**config.mk**
```make
export PLATFORM = ihp-sg13g2
export DESIGN_NAME = lsu_flat
export DESIGN_NICKNAME = d
export VERILOG_FILES = /design/src/rtl/lsu_if.sv /design/src/rtl/lsu.sv /design/src/flat_wrapper.sv
export SDC_FILE = /design/constraint.sdc
export NUM_CORES = 1
export LEC_CHECK = 0
export ABC_AREA = 1
export BUFFER_PORTS_ARGS = -buffer_cell sg13g2_buf_4
export CORE_AREA = 20 20 184 154
export DETAILED_ROUTE_END_ITERATION = 16
export DIE_AREA = 0 0 204 174
export MAX_ROUTING_LAYER = Metal4
export PLACE_DENSITY_LB_ADDON = 0.05
export REMOVE_ABC_BUFFERS = 1
export SYNTH_ARGS = -nofsm -noshare
export SYNTH_HDL_FRONTEND = slang
export SYNTH_SLANG_ARGS = --single-unit
```
**constraint.sdc**
```tcl
create_clock -name clk -period 2 [get_ports clk]
set_input_delay 0.2 -clock clk [delete_from_list [all_inputs] [get_ports clk]]
set_output_delay 0.2 -clock clk [all_outputs]
set_load 0.03 [all_outputs]
```
**src/rtl/lsu_if.sv**
```systemverilog
// Data-memory side bundle of the load/store unit: execute-stage request,
// one-cycle response and the byte-addressed memory port.
interface lsu_if #(
  parameter int XLEN = 32
) ();
  logic            req_valid;
  logic            req_ready;
  logic            req_we;
  logic [2:0]      req_funct3;
  logic [XLEN-1:0] req_addr;
  logic [XLEN-1:0] req_wdata;

  logic            rsp_valid;
  logic [XLEN-1:0] rsp_rdata;
  logic            rsp_err;

  logic [XLEN-1:0] mem_addr;
  logic [1:0]      mem_sel;
  logic            mem_wen;
  logic [XLEN-1:0] mem_wdata;
  logic [XLEN-1:0] mem_rdata;

  modport master (
    output req_valid, req_we, req_funct3, req_addr, req_wdata, mem_rdata,
    input  req_ready, rsp_valid, rsp_rdata, rsp_err,
           mem_addr, mem_sel, mem_wen, mem_wdata
  );

  modport slave (
    input  req_valid, req_we, req_funct3, req_addr, req_wdata, mem_rdata,
    output req_ready, rsp_valid, rsp_rdata, rsp_err,
           mem_addr, mem_sel, mem_wen, mem_wdata
  );
endinterface

```
**src/rtl/lsu.sv**
```systemverilog
// RV32I load/store unit: one request at a time, misaligned half/word
// accesses are broken into little-endian byte beats.
module lsu #(
  parameter int XLEN = 32
) (
  input logic   clk,
  input logic   rst,
  lsu_if.slave  bus
);

  typedef enum logic [1:0] {IDLE, ACCESS, SPLIT, DONE} state_t;

  state_t          state_q, state_d;
  logic            we_q, we_d;
  logic [2:0]      f3_q, f3_d;
  logic [XLEN-1:0] addr_q, addr_d;
  logic [XLEN-1:0] wdata_q, wdata_d;
  logic [XLEN-1:0] data_q, data_d;
  logic            err_q, err_d;
  logic [1:0]      k_q, k_d;
  logic [XLEN-1:0] wdata_sh;
  logic            illegal;

  function automatic logic illegal_op(input logic we, input logic [2:0] f3);
    return (f3[1:0] == 2'b11) || (f3[2:1] == 2'b11) || (we && f3[2]);
  endfunction

  function automatic logic is_aligned(input logic [1:0] sz, input logic [1:0] a_lo);
    case (sz)
      2'd0:    return 1'b1;
      2'd1:    return !a_lo[0];
      default: return a_lo == 2'b00;
    endcase
  endfunction

  function automatic logic [XLEN-1:0] mask_size(input logic [1:0] sz,
                                                input logic [XLEN-1:0] d);
    case (sz)
      2'd0:    return {{(XLEN-8){1'b0}}, d[7:0]};
      2'd1:    return {{(XLEN-16){1'b0}}, d[15:0]};
      default: return d;
    endcase
  endfunction

  function automatic logic [XLEN-1:0] load_ext(input logic [2:0] f3,
                                               input logic [XLEN-1:0] d);
    logic signed [XLEN-1:0] r;
    case (f3)
      3'b000:  r = {{(XLEN-8){d[7]}}, d[7:0]};
      3'b001:  r = {{(XLEN-16){d[15]}}, d[15:0]};
      3'b100:  r = {{(XLEN-8){1'b0}}, d[7:0]};
      3'b101:  r = {{(XLEN-16){1'b0}}, d[15:0]};
      default: r = d;
    endcase
    return r;
  endfunction

  assign illegal = illegal_op(bus.req_we, bus.req_funct3);

  always_comb begin
    state_d  = state_q;
    we_d     = we_q;
    f3_d     = f3_q;
    addr_d   = addr_q;
    wdata_d  = wdata_q;
    data_d   = data_q;
    err_d    = err_q;
    k_d      = k_q;
    wdata_sh = wdata_q >> {k_q, 3'b000};

    bus.req_ready = 1'b0;
    bus.rsp_valid = 1'b0;
    bus.rsp_rdata = '0;
    bus.rsp_err   = 1'b0;
    bus.mem_addr  = '0;
    bus.mem_sel   = 2'd0;
    bus.mem_wen   = 1'b0;
    bus.mem_wdata = '0;

    case (state_q)
      IDLE: begin
        bus.req_ready = !rst;
        if (bus.req_valid && !rst) begin
          we_d    = bus.req_we;
          f3_d    = bus.req_funct3;
          addr_d  = bus.req_addr;
          wdata_d = bus.req_wdata;
          data_d  = '0;
          k_d     = 2'd0;
          err_d   = illegal;
          if (illegal)
            state_d = DONE;
          else if (is_aligned(bus.req_funct3[1:0], bus.req_addr[1:0]))
            state_d = ACCESS;
          else
            state_d = SPLIT;
        end
      end
      ACCESS: begin
        bus.mem_addr  = addr_q;
        bus.mem_sel   = f3_q[1:0];
        bus.mem_wen   = we_q;
        bus.mem_wdata = mask_size(f3_q[1:0], wdata_q);
        if (!we_q)
          data_d = mask_size(f3_q[1:0], bus.mem_rdata);
        state_d = DONE;
      end
      SPLIT: begin
        // Beat k moves byte k; the address wraps naturally at 2^XLEN.
        bus.mem_addr  = addr_q + XLEN'(k_q);
        bus.mem_sel   = 2'd0;
        bus.mem_wen   = we_q;
        bus.mem_wdata = {{(XLEN-8){1'b0}}, wdata_sh[7:0]};
        if (!we_q)
          data_d[{k_q, 3'b000} +: 8] = bus.mem_rdata[7:0];
        if (k_q == ((f3_q[1:0] == 2'd1) ? 2'd1 : 2'd3))
          state_d = DONE;
        else
          k_d = k_q + 2'd1;
      end
      DONE: begin
        bus.rsp_valid = 1'b1;
        bus.rsp_err   = err_q;
        bus.rsp_rdata = (we_q || err_q) ? '0 : load_ext(f3_q, data_q);
        state_d       = IDLE;
      end
      default: state_d = IDLE;
    endcase
  end

  always_ff @(posedge clk) begin
    if (rst) begin
      state_q <= IDLE;
      we_q    <= 1'b0;
      f3_q    <= 3'd0;
      addr_q  <= '0;
      wdata_q <= '0;
      data_q  <= '0;
      err_q   <= 1'b0;
      k_q     <= 2'd0;
    end else begin
      state_q <= state_d;
      we_q    <= we_d;
      f3_q    <= f3_d;
      addr_q  <= addr_d;
      wdata_q <= wdata_d;
      data_q  <= data_d;
      err_q   <= err_d;
      k_q     <= k_d;
    end
  end

endmodule

```
**src/flat_wrapper.sv**
```systemverilog
// flat-port wrapper written by rule: the top's interface ports become plain ports
module lsu_flat 
#(
  parameter int XLEN = 32
)
  (clk, rst, bus_req_valid, bus_req_we, bus_req_funct3, bus_req_addr, bus_req_wdata, bus_mem_rdata, bus_req_ready, bus_rsp_valid, bus_rsp_rdata, bus_rsp_err, bus_mem_addr, bus_mem_sel, bus_mem_wen, bus_mem_wdata);
  lsu_if #(.XLEN(XLEN)) bus_i ();
  input logic clk;
  input logic rst;
  input wire logic [$bits(bus_i.req_valid)-1:0] bus_req_valid;
  input wire logic [$bits(bus_i.req_we)-1:0] bus_req_we;
  input wire logic [$bits(bus_i.req_funct3)-1:0] bus_req_funct3;
  input wire logic [$bits(bus_i.req_addr)-1:0] bus_req_addr;
  input wire logic [$bits(bus_i.req_wdata)-1:0] bus_req_wdata;
  input wire logic [$bits(bus_i.mem_rdata)-1:0] bus_mem_rdata;
  output wire logic [$bits(bus_i.req_ready)-1:0] bus_req_ready;
  output wire logic [$bits(bus_i.rsp_valid)-1:0] bus_rsp_valid;
  output wire logic [$bits(bus_i.rsp_rdata)-1:0] bus_rsp_rdata;
  output wire logic [$bits(bus_i.rsp_err)-1:0] bus_rsp_err;
  output wire logic [$bits(bus_i.mem_addr)-1:0] bus_mem_addr;
  output wire logic [$bits(bus_i.mem_sel)-1:0] bus_mem_sel;
  output wire logic [$bits(bus_i.mem_wen)-1:0] bus_mem_wen;
  output wire logic [$bits(bus_i.mem_wdata)-1:0] bus_mem_wdata;
  assign bus_i.req_valid = bus_req_valid;
  assign bus_i.req_we = bus_req_we;
  assign bus_i.req_funct3 = bus_req_funct3;
  assign bus_i.req_addr = bus_req_addr;
  assign bus_i.req_wdata = bus_req_wdata;
  assign bus_i.mem_rdata = bus_mem_rdata;
  assign bus_req_ready = bus_i.req_ready;
  assign bus_rsp_valid = bus_i.rsp_valid;
  assign bus_rsp_rdata = bus_i.rsp_rdata;
  assign bus_rsp_err = bus_i.rsp_err;
  assign bus_mem_addr = bus_i.mem_addr;
  assign bus_mem_sel = bus_i.mem_sel;
  assign bus_mem_wen = bus_i.mem_wen;
  assign bus_mem_wdata = bus_i.mem_wdata;
  lsu #(.XLEN(XLEN)) u_core (.clk(clk), .rst(rst), .bus(bus_i));
endmodule
```
* Word level (Yosys, flattened, before mapping)
Cells that the tools add are included.
Storage, ports and cells: flip-flop bits (word level) 105, logic and storage cells 79
Cells by class: $add $sub $neg 3, equal/unequal tests 16, shift-type cells 3, muxes and demuxes 30, reductions and logical operators 19
Operators by type and width (count):
- 32-bit case mux with 2 select lines | 4
- 32-bit 2-to-1 mux | 5
- 32-bit case mux with 4 select lines | 1
- 32-bit case mux with 3 select lines | 1
- 32-bit by 2-bit adder with 32-bit output | 1
- 32-bit bitwise mux | 1
- 8-bit by 7-bit variable shift with 32-bit output (first input constant) | 1
- 8-bit by 7-bit indexed part select with 32-bit output | 1
- 32-bit by 5-bit right shift with 8-bit output | 1
- 2-bit 2-to-1 mux | 8
- 2-bit equality test (second input constant) | 4
- 2-bit logical NOT | 4
- 2-bit case mux with 4 select lines | 1
- 1-bit 2-to-1 mux | 7
- 5-bit negator with 7-bit output | 1
- 2-bit by 1-bit equality test with 1-bit output (second input constant) | 3
- 3-bit equality test (second input constant) | 2
- 2-bit != test (second input constant) | 3
- 2-bit by 1-bit != test with 1-bit output (second input constant) | 2
- 2-bit case mux with 2 select lines | 1
- 2-bit AND reduction | 2
- 4-bit AND reduction | 1
- 3-bit by 1-bit equality test with 1-bit output (second input constant) | 1
- 3-bit logical NOT | 1
- 10 further kinds | 14

* Logic depth before layout (Yosys ltp)
Gate-level depths: netlist (run 1).
word-level depth 10, gate-level depth with buffers 13, mapped depth without buffers 12

* Worst setup path after synthesis (run 1)
OpenSTA, ideal clock, no wires.
path kind reg2out, start point reg u_core.k_q[0], end point out bus_mem_addr[29], arrival 1.700 ns, setup slack 0.100 ns, stages on the path, launching flop included 11, buffers on the path 0, cells stage by stage dfrbpq_1 -> nand2_2 -> o21ai_1 -> nand4_1 -> nor3_2 -> nand4_1 -> nor3_2 -> nand3_1 -> nor2_1 -> a21oi_1 -> nor3_1
Between the ends: word-level cells in the longest chain between the ends 2
RTL lines:
- start, declared | line lsu.sv:20 | logic [1:0] k_q, k_d;
- start signal, assigned | line lsu.sv:149 | k_q <= k_d;
- 32-bit by 2-bit adder with 32-bit output | line lsu.sv:110 | bus.mem_addr = addr_q + XLEN'(k_q);
- 32-bit case mux with 2 select lines | line lsu.sv:80 | case (state_q)
- end, declared | line flat_wrapper.sv:20 | output wire logic [$bits(bus_i.mem_addr)-1:0] bus_mem_addr;
Every way passes these cells.

* Worst setup path in the final report (run 1)
start point reg u_core.k_q[0], end point out bus_mem_addr[26]
Same word-level chain as after synthesis.

==> flow_summary.yaml, run 1 <==
drt:
  vias: 6830
  drt-pass1-iter-count: 4
  drc: 0
  wl_per_cell_um: 24.8
  drt_iter0_markers: 331
  wl_metal2_mm: 15.1
  route.metal3.wl_mm: 14.5
  ant_nets: 0
  avgViaCountPerCell: 5.50
  wl_metal4_mm: 1.25
  wl_mm: 30.9
placement:
  hpwl_mm: 24.2
  place_inst: 1171
  io_buffers: 204
  globalplace.congestion: 0.713
power:
  netSwitchingFraction: 0.290
  power.leakage_nw: 406
  combPwrFrac: 0.287
  pwr-share-seq: 0.479
  max-vdd-ir-drop_v: 0.00895
  power_density_nw_per_um2: 469
  p_sw_w: 0.00225
  p_int_w: 0.00552
  clock_power_share: 0.234
layout:
  final_cells: 1242
  syn_to_final_growth_pct: 48.5
  register_area_um2: 5150
  antenna_cells: 0
  fill_cells: 928
  mostFrequentLayoutCell: "buf_4"
  nNetsFinal: 1340
  final_cell_mix: "buf_4, inv_1, o21ai_1, buf_1, tiehi"
  drive_gt1_frac: 0.236
  multi_input_area_um2: 5110
timing:
  period_needed_ns: 2.32
  max_freq_mhz: 431
  relSlewSlack: 0.829
  drv_fanout: 1
  final_max_slew_viol_count: 0
  fin_skew_ns: 0.00252
  hold_ws_ns: 0.0715
  hold_viol: 0
  rsz0062_at_grt: "true"
  setup_viol: 20
  fin_ws_ns: -0.321
  timing.final.crit_share: 1.16
  worst_pin_slew_ns: 0.429
clock_network:
  numCtsBuffers: 17
  cts-root-buf: "buf_8"
  cts.htree.levels: 4
  clkTransAtPathRegs_ns: 0.03
  clk_path_buf_depth: 2
  clock_latency_ns: 0.30
  cts_sinks: 105
  cts_tree: "built"
logic_synthesis:
  yosysWarningCount: 1
  syn-cell-area_um2: 11100
  synth_area_per_cell_um2: 13.4
  syn_inst: 834
  synth_top_area_share: 0.461
  synth-seq-cells: 105
  ys_top_cells_by_area: "dfrbpq_1, o21ai_1, a21oi_1"
  ys_types: 26
  seq_area_frac_synth: 0.461
  synth_largest_area_cell: "dfrbpq_1"
worst_setup_path:
  cp_max_fo: 3
  slowest_delay_ns: 0.22
  crit_chain: "nand2_2, o21ai_1, nand4_1, buf_2, nor3_2, nand4_1, buf_2, buf_1, buf_2, nor2_2, inv_2, nor4_2, nor2_2, nor3_2, buf_4"
  cp-start-kind: "flop"
  worst-path-buf-inv: 6
  worstSetupPathType: "reg -> out"
  cp.depth: 15
  reg2regPathDepth: 10
  critPathSlowestCell: "nor4_2"
  endpoint_kind: "output pin"
  critPathTopFamily: "simple AND/OR/NAND/NOR gates"
  crit_required_ns: 1.80
  worst_ep_arrival_time_ns: 2.12
  cpMostUsedCell: "buf_2"
worst_hold_path:
  holdCritPathClass: "in -> reg"
  holdPathStages: 3
floorplan:
  die_y_um: 174
  nWellTaps: 0
  initial_utilization: 0.530
  die_area_um2: 35500
  rows: 34
  core_area_um2: 21000
  io_pins: 205
  die_w_um: 204
global_route:
  overflow: 0
  grt_usage: 0.158
  antenna_found_initial: 0
  grt_pass1_wl_mm: 46.8
  grt_pass1_vias: 6979
  grt_max_degree: 17
outcome:
  status: "finished with violations"
  violations: "fanout limit, setup timing"
flow_run:
  drv_cap: 0
registers in the layout, indices dropped and copies added, names as in the netlist:
name and count:
u_core.addr_q 32, u_core.data_q 32, u_core.wdata_q 32, u_core.f3_q 3, u_core.k_q 2, u_core.state_q 2
u_core.err_q 1, u_core.we_q 1
worst paths after layout:
path,start,to,slack [ns]
max reg2reg,u_core.state_q[0]$_SDFFE_PP0P_,u_core.data_q[14]$_SDFFE_PP0P_,0.20
min reg2reg,u_core.wdata_q[0]$_SDFFE_PP0P_,u_core.wdata_q[0]$_SDFFE_PP0P_,0.29
min,bus_req_addr[11],u_core.addr_q[11]$_SDFFE_PP0P_,0.07
max,u_core.k_q[0]$_SDFFE_PP0P_,bus_mem_addr[26],-0.32
cells in the mapped netlist:
cell	count
nand3_1	55
buf_1	56
nand2_1	53
o21ai_1	120
inv_1	118
a22oi_1	40
a21oi_1	99
dfrbpq_1	105
tiehi	1
nor4_1	3
nand4_1	4
nand2b_2	1
buf_8	2
nand2b_1	19
nand2_2	2
a21o_1	2
nor3_1	28
nor2_1	83
or3_1	1
nand3b_1	1
nor2b_1	33
nor2b_2	1
nor3_2	3
and3_1	2
nor2_2	1
inv_2	1
layer usage:
layer   GRT usage  part of all wire  vias to the layer above
Metal1          -                 -                     3560
Metal2      0.264              0.49                     3048
Metal3      0.194              0.47                      222
Metal4    0.00507             0.041                        0
Metal5          -                 0                        -
stage by stage:
stage / utilization / setup TNS, ns / setup WS (ns) / instance area (um2) / power (W)
after CTS: 0.777 / -2.54 / -0.200 / 16300 / 0.00768
after global placement: 0.715 / 0 / 0.156 / 15000 / 0.00574
after global routing: 0.787 / -6.26 / -0.424 / 16600 / 0.00812
after floorplan: - / -90.78 / -1.68 / 11500 / 0.00490
final: 0.787 / -3.51 / -0.321 / 16600 / 0.00777
after detailed placement: 0.715 / 0 / 0.0288 / 15000 / 0.00580
power groups by stage:
stage                     logic [W]  registers, W  clock network [W]
after floorplan             0.00123       0.00367                  0
after global placement      0.00201       0.00373                  0
after detailed placement    0.00205       0.00374                  0
after CTS                   0.00213       0.00371            0.00183
after global routing        0.00245       0.00376            0.00191
final                       0.00223       0.00373            0.00182
worst register-to-register path: stages, from the launching register on:
cell and delay [ns]:
dfrbpq_1 0.18, buf_1 0.14, nor2_1 0.11, nand2_1 0.21, nand2_1 0.13, nand2_1 0.22
inv_1 0.10, buf_1 0.19, buf_1 0.21, o21ai_1 0.10, a21oi_1 0.09
cell type report:
class / instances / area share
clock inverter: 7 / 0.00230
inverter: 119 / 0.0398
timing repair buffer: 338 / 0.247
sequential: 105 / 0.311
multi-input combinational: 551 / 0.309
tie: 105 / 0.0460
clock buffer: 17 / 0.0453
logic make-up after synthesis:
logic type             synth area share
other                          0.000651
AND/OR/NAND/NOR                   0.220
AO/OA/AOI/OAI                     0.219
buffers and inverters            0.0990
flip-flops                        0.461
timing repair:
action | CTS | global route
cloned | 0 | 0
setup endpoints to repair | 21 | 39
hold buffers | 0 | 0
pin swaps | 16 | 17
setup buffers | 49 | 16
resized for setup | 32 | 43
Note: power is estimated with default switching activity, not from simulation.
==> run 2: changes to the inputs <==
- ABC_AREA: 1 -> not set
- CORE_AREA: 20 20 184 154 -> 20 20 185 156
- DIE_AREA: 0 0 204 174 -> 0 0 205 176
==> flow_summary.yaml, run 2 <==
outcome:
  status: "finished with violations"
  violations: "fanout limit"
placement:
  place_inst: 1135
  hpwl_mm: 23.2
  io_buffers: 204
  globalplace.congestion: 0.709
  pre_cts_ws_ns: 0.290
timing:
  setup_viol: 0
  worst_pin_slew_ns: 0.471
  hold_viol: 0
  relSlewSlack: 0.812
  fin_ws_ns: 0.144
  tns_ns: 0
  hold_ws_ns: 0.0594
  period_needed_ns: 1.86
  fin_skew_ns: 0.00718
  drv_fanout: 1
  timing.final.crit_share: 0.928
  max_freq_mhz: 539
  final_max_slew_viol_count: 0
floorplan:
  die_y_um: 176
  die_area_um2: 36100
  rows: 35
  io_pins: 205
  core_area_um2: 21800
  initial_utilization: 0.533
  die_w_um: 205
  nWellTaps: 0
clock_network:
  cts_sinks: 105
  cts-root-buf: "buf_8"
  cts.htree.levels: 4
  hold_buffers: 0
  clkTransAtPathRegs_ns: 0.03
  numCtsBuffers: 17
  clock_latency_ns: 0.30
  clk_path_buf_depth: 2
  cts_tree: "built"
flow_run:
  drv_cap: 0
worst_setup_path:
  cp-endpoint: "bus_mem_addr[11]"
  slowest_delay_ns: 0.24
  critPathSlowestCell: "dfrbpq_1"
  worst_ep_arrival_time_ns: 1.66
  cp_max_fo: 8
  critPathTopFamily: "simple AND/OR/NAND/NOR gates"
  worst-path-buf-inv: 3
  crit_start: "u_core.k_q[0]$_SDFFE_PP0P_"
  reg2regPathDepth: 8
  endpoint_kind: "output pin"
  r2r_end: "u_core.data_q[30]$_SDFFE_PP0P_"
  rr_startpoint: "u_core.state_q[0]$_SDFFE_PP0P_"
  worstSetupPathType: "reg -> out"
  crit_required_ns: 1.80
  reg2reg_slack_ns: 0.45
  cp-start-kind: "flop"
  cp.depth: 8
  crit_chain: "a22oi_1, nor3_2, buf_8, buf_1, nand4_1, xor2_1, nor2_1, buf_4"
layout:
  nNetsFinal: 1260
  fill_cells: 1059
  register_area_um2: 5140
  drive_gt1_frac: 0.207
  final_cell_mix: "buf_4, nand2_1, dfrbpq_1, tiehi, o21ai_1"
  syn_to_final_growth_pct: 39.8
  final_cells: 1162
  multi_input_area_um2: 5830
  antenna_cells: 0
  mostFrequentLayoutCell: "buf_4"
  reg_top3: "u_core.addr_q: 32 flops, u_core.data_q: 32 flops, u_core.wdata_q: 32 flops"
drt:
  ant_nets: 0
  drc: 0
  avgViaCountPerCell: 5.38
  wl_mm: 28.4
  route.metal3.wl_mm: 13.1
  drt-pass1-iter-count: 4
  drt_iter0_markers: 279
  wl_metal2_mm: 14.7
  vias: 6254
  wl_metal4_um: 664
  wl_per_cell_um: 24.5
global_route:
  overflow: 0
  grt_usage: 0.145
  grt_pass1_vias: 6455
  grt_max_degree: 17
  grt_pass1_wl_mm: 43.3
  antenna_found_initial: 0
logic_synthesis:
  synth_area_per_cell_um2: 14.3
  ys_top_cells_by_area: "dfrbpq_1, nand2_1, o21ai_1"
  synth_top_area_share: 0.443
  ys_types: 31
  syn-cell-area_um2: 11600
  yosysWarningCount: 1
  seq_area_frac_synth: 0.443
  synth_ff_type: "dfrbpq_1"
  syn_inst: 812
  synth_commonest_cells: "nand2_1, dfrbpq_1, o21ai_1, nand2b_1, a21oi_1"
  synth_largest_area_cell: "dfrbpq_1"
  synth-seq-cells: 105
  yosys.cell_count.top_type: "nand2_1"
power:
  max-vdd-ir-drop_v: 0.0111
  power.total_w: 0.00563
  power_density_nw_per_um2: 347
  power.leakage_nw: 453
worst_hold_path:
  holdPathStages: 3
  holdCritPathClass: "in -> reg"
run 2: cell types whose count changed after synthesis, sizes merged, moves of 35 or more:
cell    delta
a21oi     -40
and2      +43
inv      -112
nand2     +72
nand2b    +50
nand3     -47
nor2      -35
run 2: cells by family after synthesis:
group / after synthesis / synth area share
xor+xnor: 28 / 0.0350
simple gates: 382 / 0.282
mux: 11 / 0.0172
compound gates: 203 / 0.167
other cells: 1 / 0.000625
flops: 105 / 0.443
buf+inv: 82 / 0.0552
run 2: report_power, final:
part	total, W	switching (W)	internal, W
logic	0.000714	0.000397	0.000317
clock network	0.00183	0.000619	0.00121
registers	0.00309	0.0000754	0.00302
run 2: layout make-up:
type / instances / share of cell area
Sequential cell: 105 / 0.317
Clock buffer: 17 / 0.0462
Inverter: 7 / 0.00235
Clock inverter: 7 / 0.00235
Tie cell: 105 / 0.0469
Multi-Input combinational cell: 624 / 0.359
Timing Repair Buffer: 297 / 0.226
run 2: what timing repair did:
action	in CTS	in global routing
resized for setup	0	3
setup buffers	1	2
pin swaps	1	2
hold endpoints to repair	0	0
endpoints found under the setup margin	1	28
run 2: routing by layer:
metal,GRT usage,part of all wire
Metal5,-,0
Metal4,0.00210,0.023
Metal3,0.174,0.46
Metal2,0.252,0.52
run 2: tightest hold or removal path, cell delays in order:
cell	delay (ns)
buf_4	0.06
nand2_1	0.03
o21ai_1	0.04
run 2: metrics by stage:
stage,cell area (um2),util
6_report,16200,0.745
3_3_place_gp,15400,0.707
4_1_cts,16200,0.743
3_5_place_dp,15400,0.707
2_1_floorplan,11800,-
5_1_grt,16200,0.745
run 2: worst min-delay path by stage:
stage,slack (ns),start,end
6_report,0.06,bus_req_wdata[21],u_core.wdata_q[21]$_SDFFE_PP0P_
5_1_grt,0.04,bus_req_wdata[14],u_core.wdata_q[14]$_SDFFE_PP0P_
4_1_cts,0.03,bus_req_wdata[21],u_core.wdata_q[21]$_SDFFE_PP0P_
3_5_place_dp,0.29,u_core.data_q[17]$_SDFFE_PP0P_,u_core.data_q[17]$_SDFFE_PP0P_
3_3_place_gp,0.29,u_core.data_q[27]$_SDFFE_PP0P_,u_core.data_q[27]$_SDFFE_PP0P_
2_1_floorplan,0.25,rst,u_core.data_q[10]$_SDFFE_PP0P_
==> run 3: changes to the inputs <==
- REMOVE_ABC_BUFFERS: 1 -> not set
- TNS_END_PERCENT: not set -> 1
==> flow_summary.yaml, run 3 (same netlist as run 2, synthesis figures left out) <==
outcome:
  status: "finished with violations"
  violations: "fanout limit"
placement:
  hpwl_mm: 23.6
  post_dp_cell_area_um2: 15300
  globalplace.congestion: 0.723
  io_buffers: 204
  place_inst: 1129
global_route:
  grt_max_degree: 17
  overflow: 0
  antenna_found_initial: 0
  grt_usage: 0.147
  grt_pass1_wl_mm: 44.0
  grt_pass1_vias: 6503
layout:
  nNetsFinal: 1255
  final_cell_mix: "buf_4, nand2_1, dfrbpq_1, tiehi, o21ai_1"
  syn_to_final_growth_pct: 39.3
  drive_gt1_frac: 0.207
  final_util: 0.743
  fin_area_um2: 16200
  reg_top3: "u_core.addr_q: 32 flops, u_core.data_q: 32 flops, u_core.wdata_q: 32 flops"
  antenna_cells: 0
  final_cells: 1157
  mostFrequentLayoutCell: "buf_4"
flow_run:
  drv_cap: 0
worst_hold_path:
  holdCritStartpoint: "bus_req_addr[15]"
  holdCritPathClass: "in -> reg"
drt:
  route.metal3.wl_mm: 13.3
  drc: 0
  wl_metal2_mm: 14.9
  wl_metal4_um: 612
  vias: 6236
  ant_nets: 0
  drt-pass1-iter-count: 5
  drt_iter0_markers: 410
  wl_per_cell_um: 24.9
  avgViaCountPerCell: 5.39
  wl_mm: 28.8
floorplan:
  core_area_um2: 21800
  rows: 35
  die_w_um: 205
  die_y_um: 176
  io_pins: 205
  die_area_um2: 36100
  nWellTaps: 0
  initial_utilization: 0.533
timing:
  max_freq_mhz: 535
  period_needed_ns: 1.87
  worst_pin_slew_ns: 0.425
  relSlewSlack: 0.831
  setup_viol: 0
  final_max_slew_viol_count: 0
  hold_viol: 0
  tns_ns: 0
  rsz0062_at_grt: "false"
  hold_ws_ns: 0.0565
  fin_skew_ns: 0.00470
  timing.final.crit_share: 0.935
  drv_fanout: 1
worst_setup_path:
  cp_max_fo: 6
  crit_required_ns: 1.80
  rr_startpoint: "u_core.state_q[0]$_SDFFE_PP0P_"
  cp-start-kind: "flop"
  cpMostUsedCell: "nand4_1"
  worst_ep_arrival_time_ns: 1.67
  endpoint_kind: "output pin"
  slowest_delay_ns: 0.24
  critPathSlowestCell: "dfrbpq_1"
  crit_chain: "nand4_1, nor4_2, buf_2, and3_2, nand4_1, mux2_1, buf_4"
  crit_start: "u_core.addr_q[10]$_SDFFE_PP0P_"
  worstSetupPathType: "reg -> out"
power:
  power.leakage_nw: 453
  power_density_nw_per_um2: 348
  max-vdd-ir-drop_v: 0.00431
clock_network:
  cts.htree.levels: 4
  cts_sinks: 105
  cts-root-buf: "buf_8"
  numCtsBuffers: 17
  clock_latency_ns: 0.30
  cts_tree: "built"
  clkTransAtPathRegs_ns: 0.03
  clk_path_buf_depth: 2
[run 3: cell count changes in the layout (fill, tap and decap cells not counted), sizes merged]
cell  before  now
buf      314  309
[run 3: worst paths after layout]
path                                    endpoint  slack (ns)  cells past startpoint
hold / removal    u_core.addr_q[15]$_SDFFE_PP0P_        0.06                      3
setup reg to reg  u_core.data_q[24]$_SDFFE_PP0P_        0.43                      8
setup / recovery                bus_mem_addr[29]        0.13                      7
hold reg to reg   u_core.data_q[26]$_SDFFE_PP0P_        0.30                      2
[run 3: layout make-up]
| type | count | area [um2] |
|---|---|---|
| multi-input cells | 624 | 5830 |
| fillers | 1065 | 5600 |
| flip-flops and latches | 105 | 5140 |
| repair buffers | 292 | 3620 |
| tie cells | 105 | 762 |
| clock buffers | 17 | 749 |
| clock inverters | 7 | 38.1 |
| inverters | 7 | 38.1 |
[run 3: per-stage QoR]
step                worst slack (ns)  power, W
CTS                         0.000879   0.00565
finish                         0.129   0.00563
global route                0.000849   0.00580
global placement               0.380   0.00381
floorplan                      0.628   0.00353
detailed placement             0.323   0.00382
[run 3: critical path, delay by kind of cell, from the launching register on]
kind | cells | cell delay [ns]
AND/OR/NAND/NOR | 4 | 0.71
multiplexers | 1 | 0.17
flip-flops | 1 | 0.24
buffers and inverters | 2 | 0.26
[run 3: metal layers]
metal | vias up | share of wire | track usage
Metal1 | 3391 | - | -
Metal2 | 2723 | 0.52 | 0.260
Metal3 | 122 | 0.46 | 0.174
Metal4 | 0 | 0.021 | 0
Metal5 | - | 0 | -
[run 3: where the power goes]
part           switching, W  total, W  internal [W]
Clock              0.000615   0.00182       0.00121
Sequential        0.0000794   0.00310       0.00302
Combinational      0.000393  0.000707      0.000313
Total               0.00109   0.00563       0.00454
[run 3: what timing repair did]
action                     4_1_cts  5_1_grt
resized for setup                0        6
hold buffers                     0        0
pin swaps                        1        2
setup endpoints to repair        3       37
setup buffers                    1        3
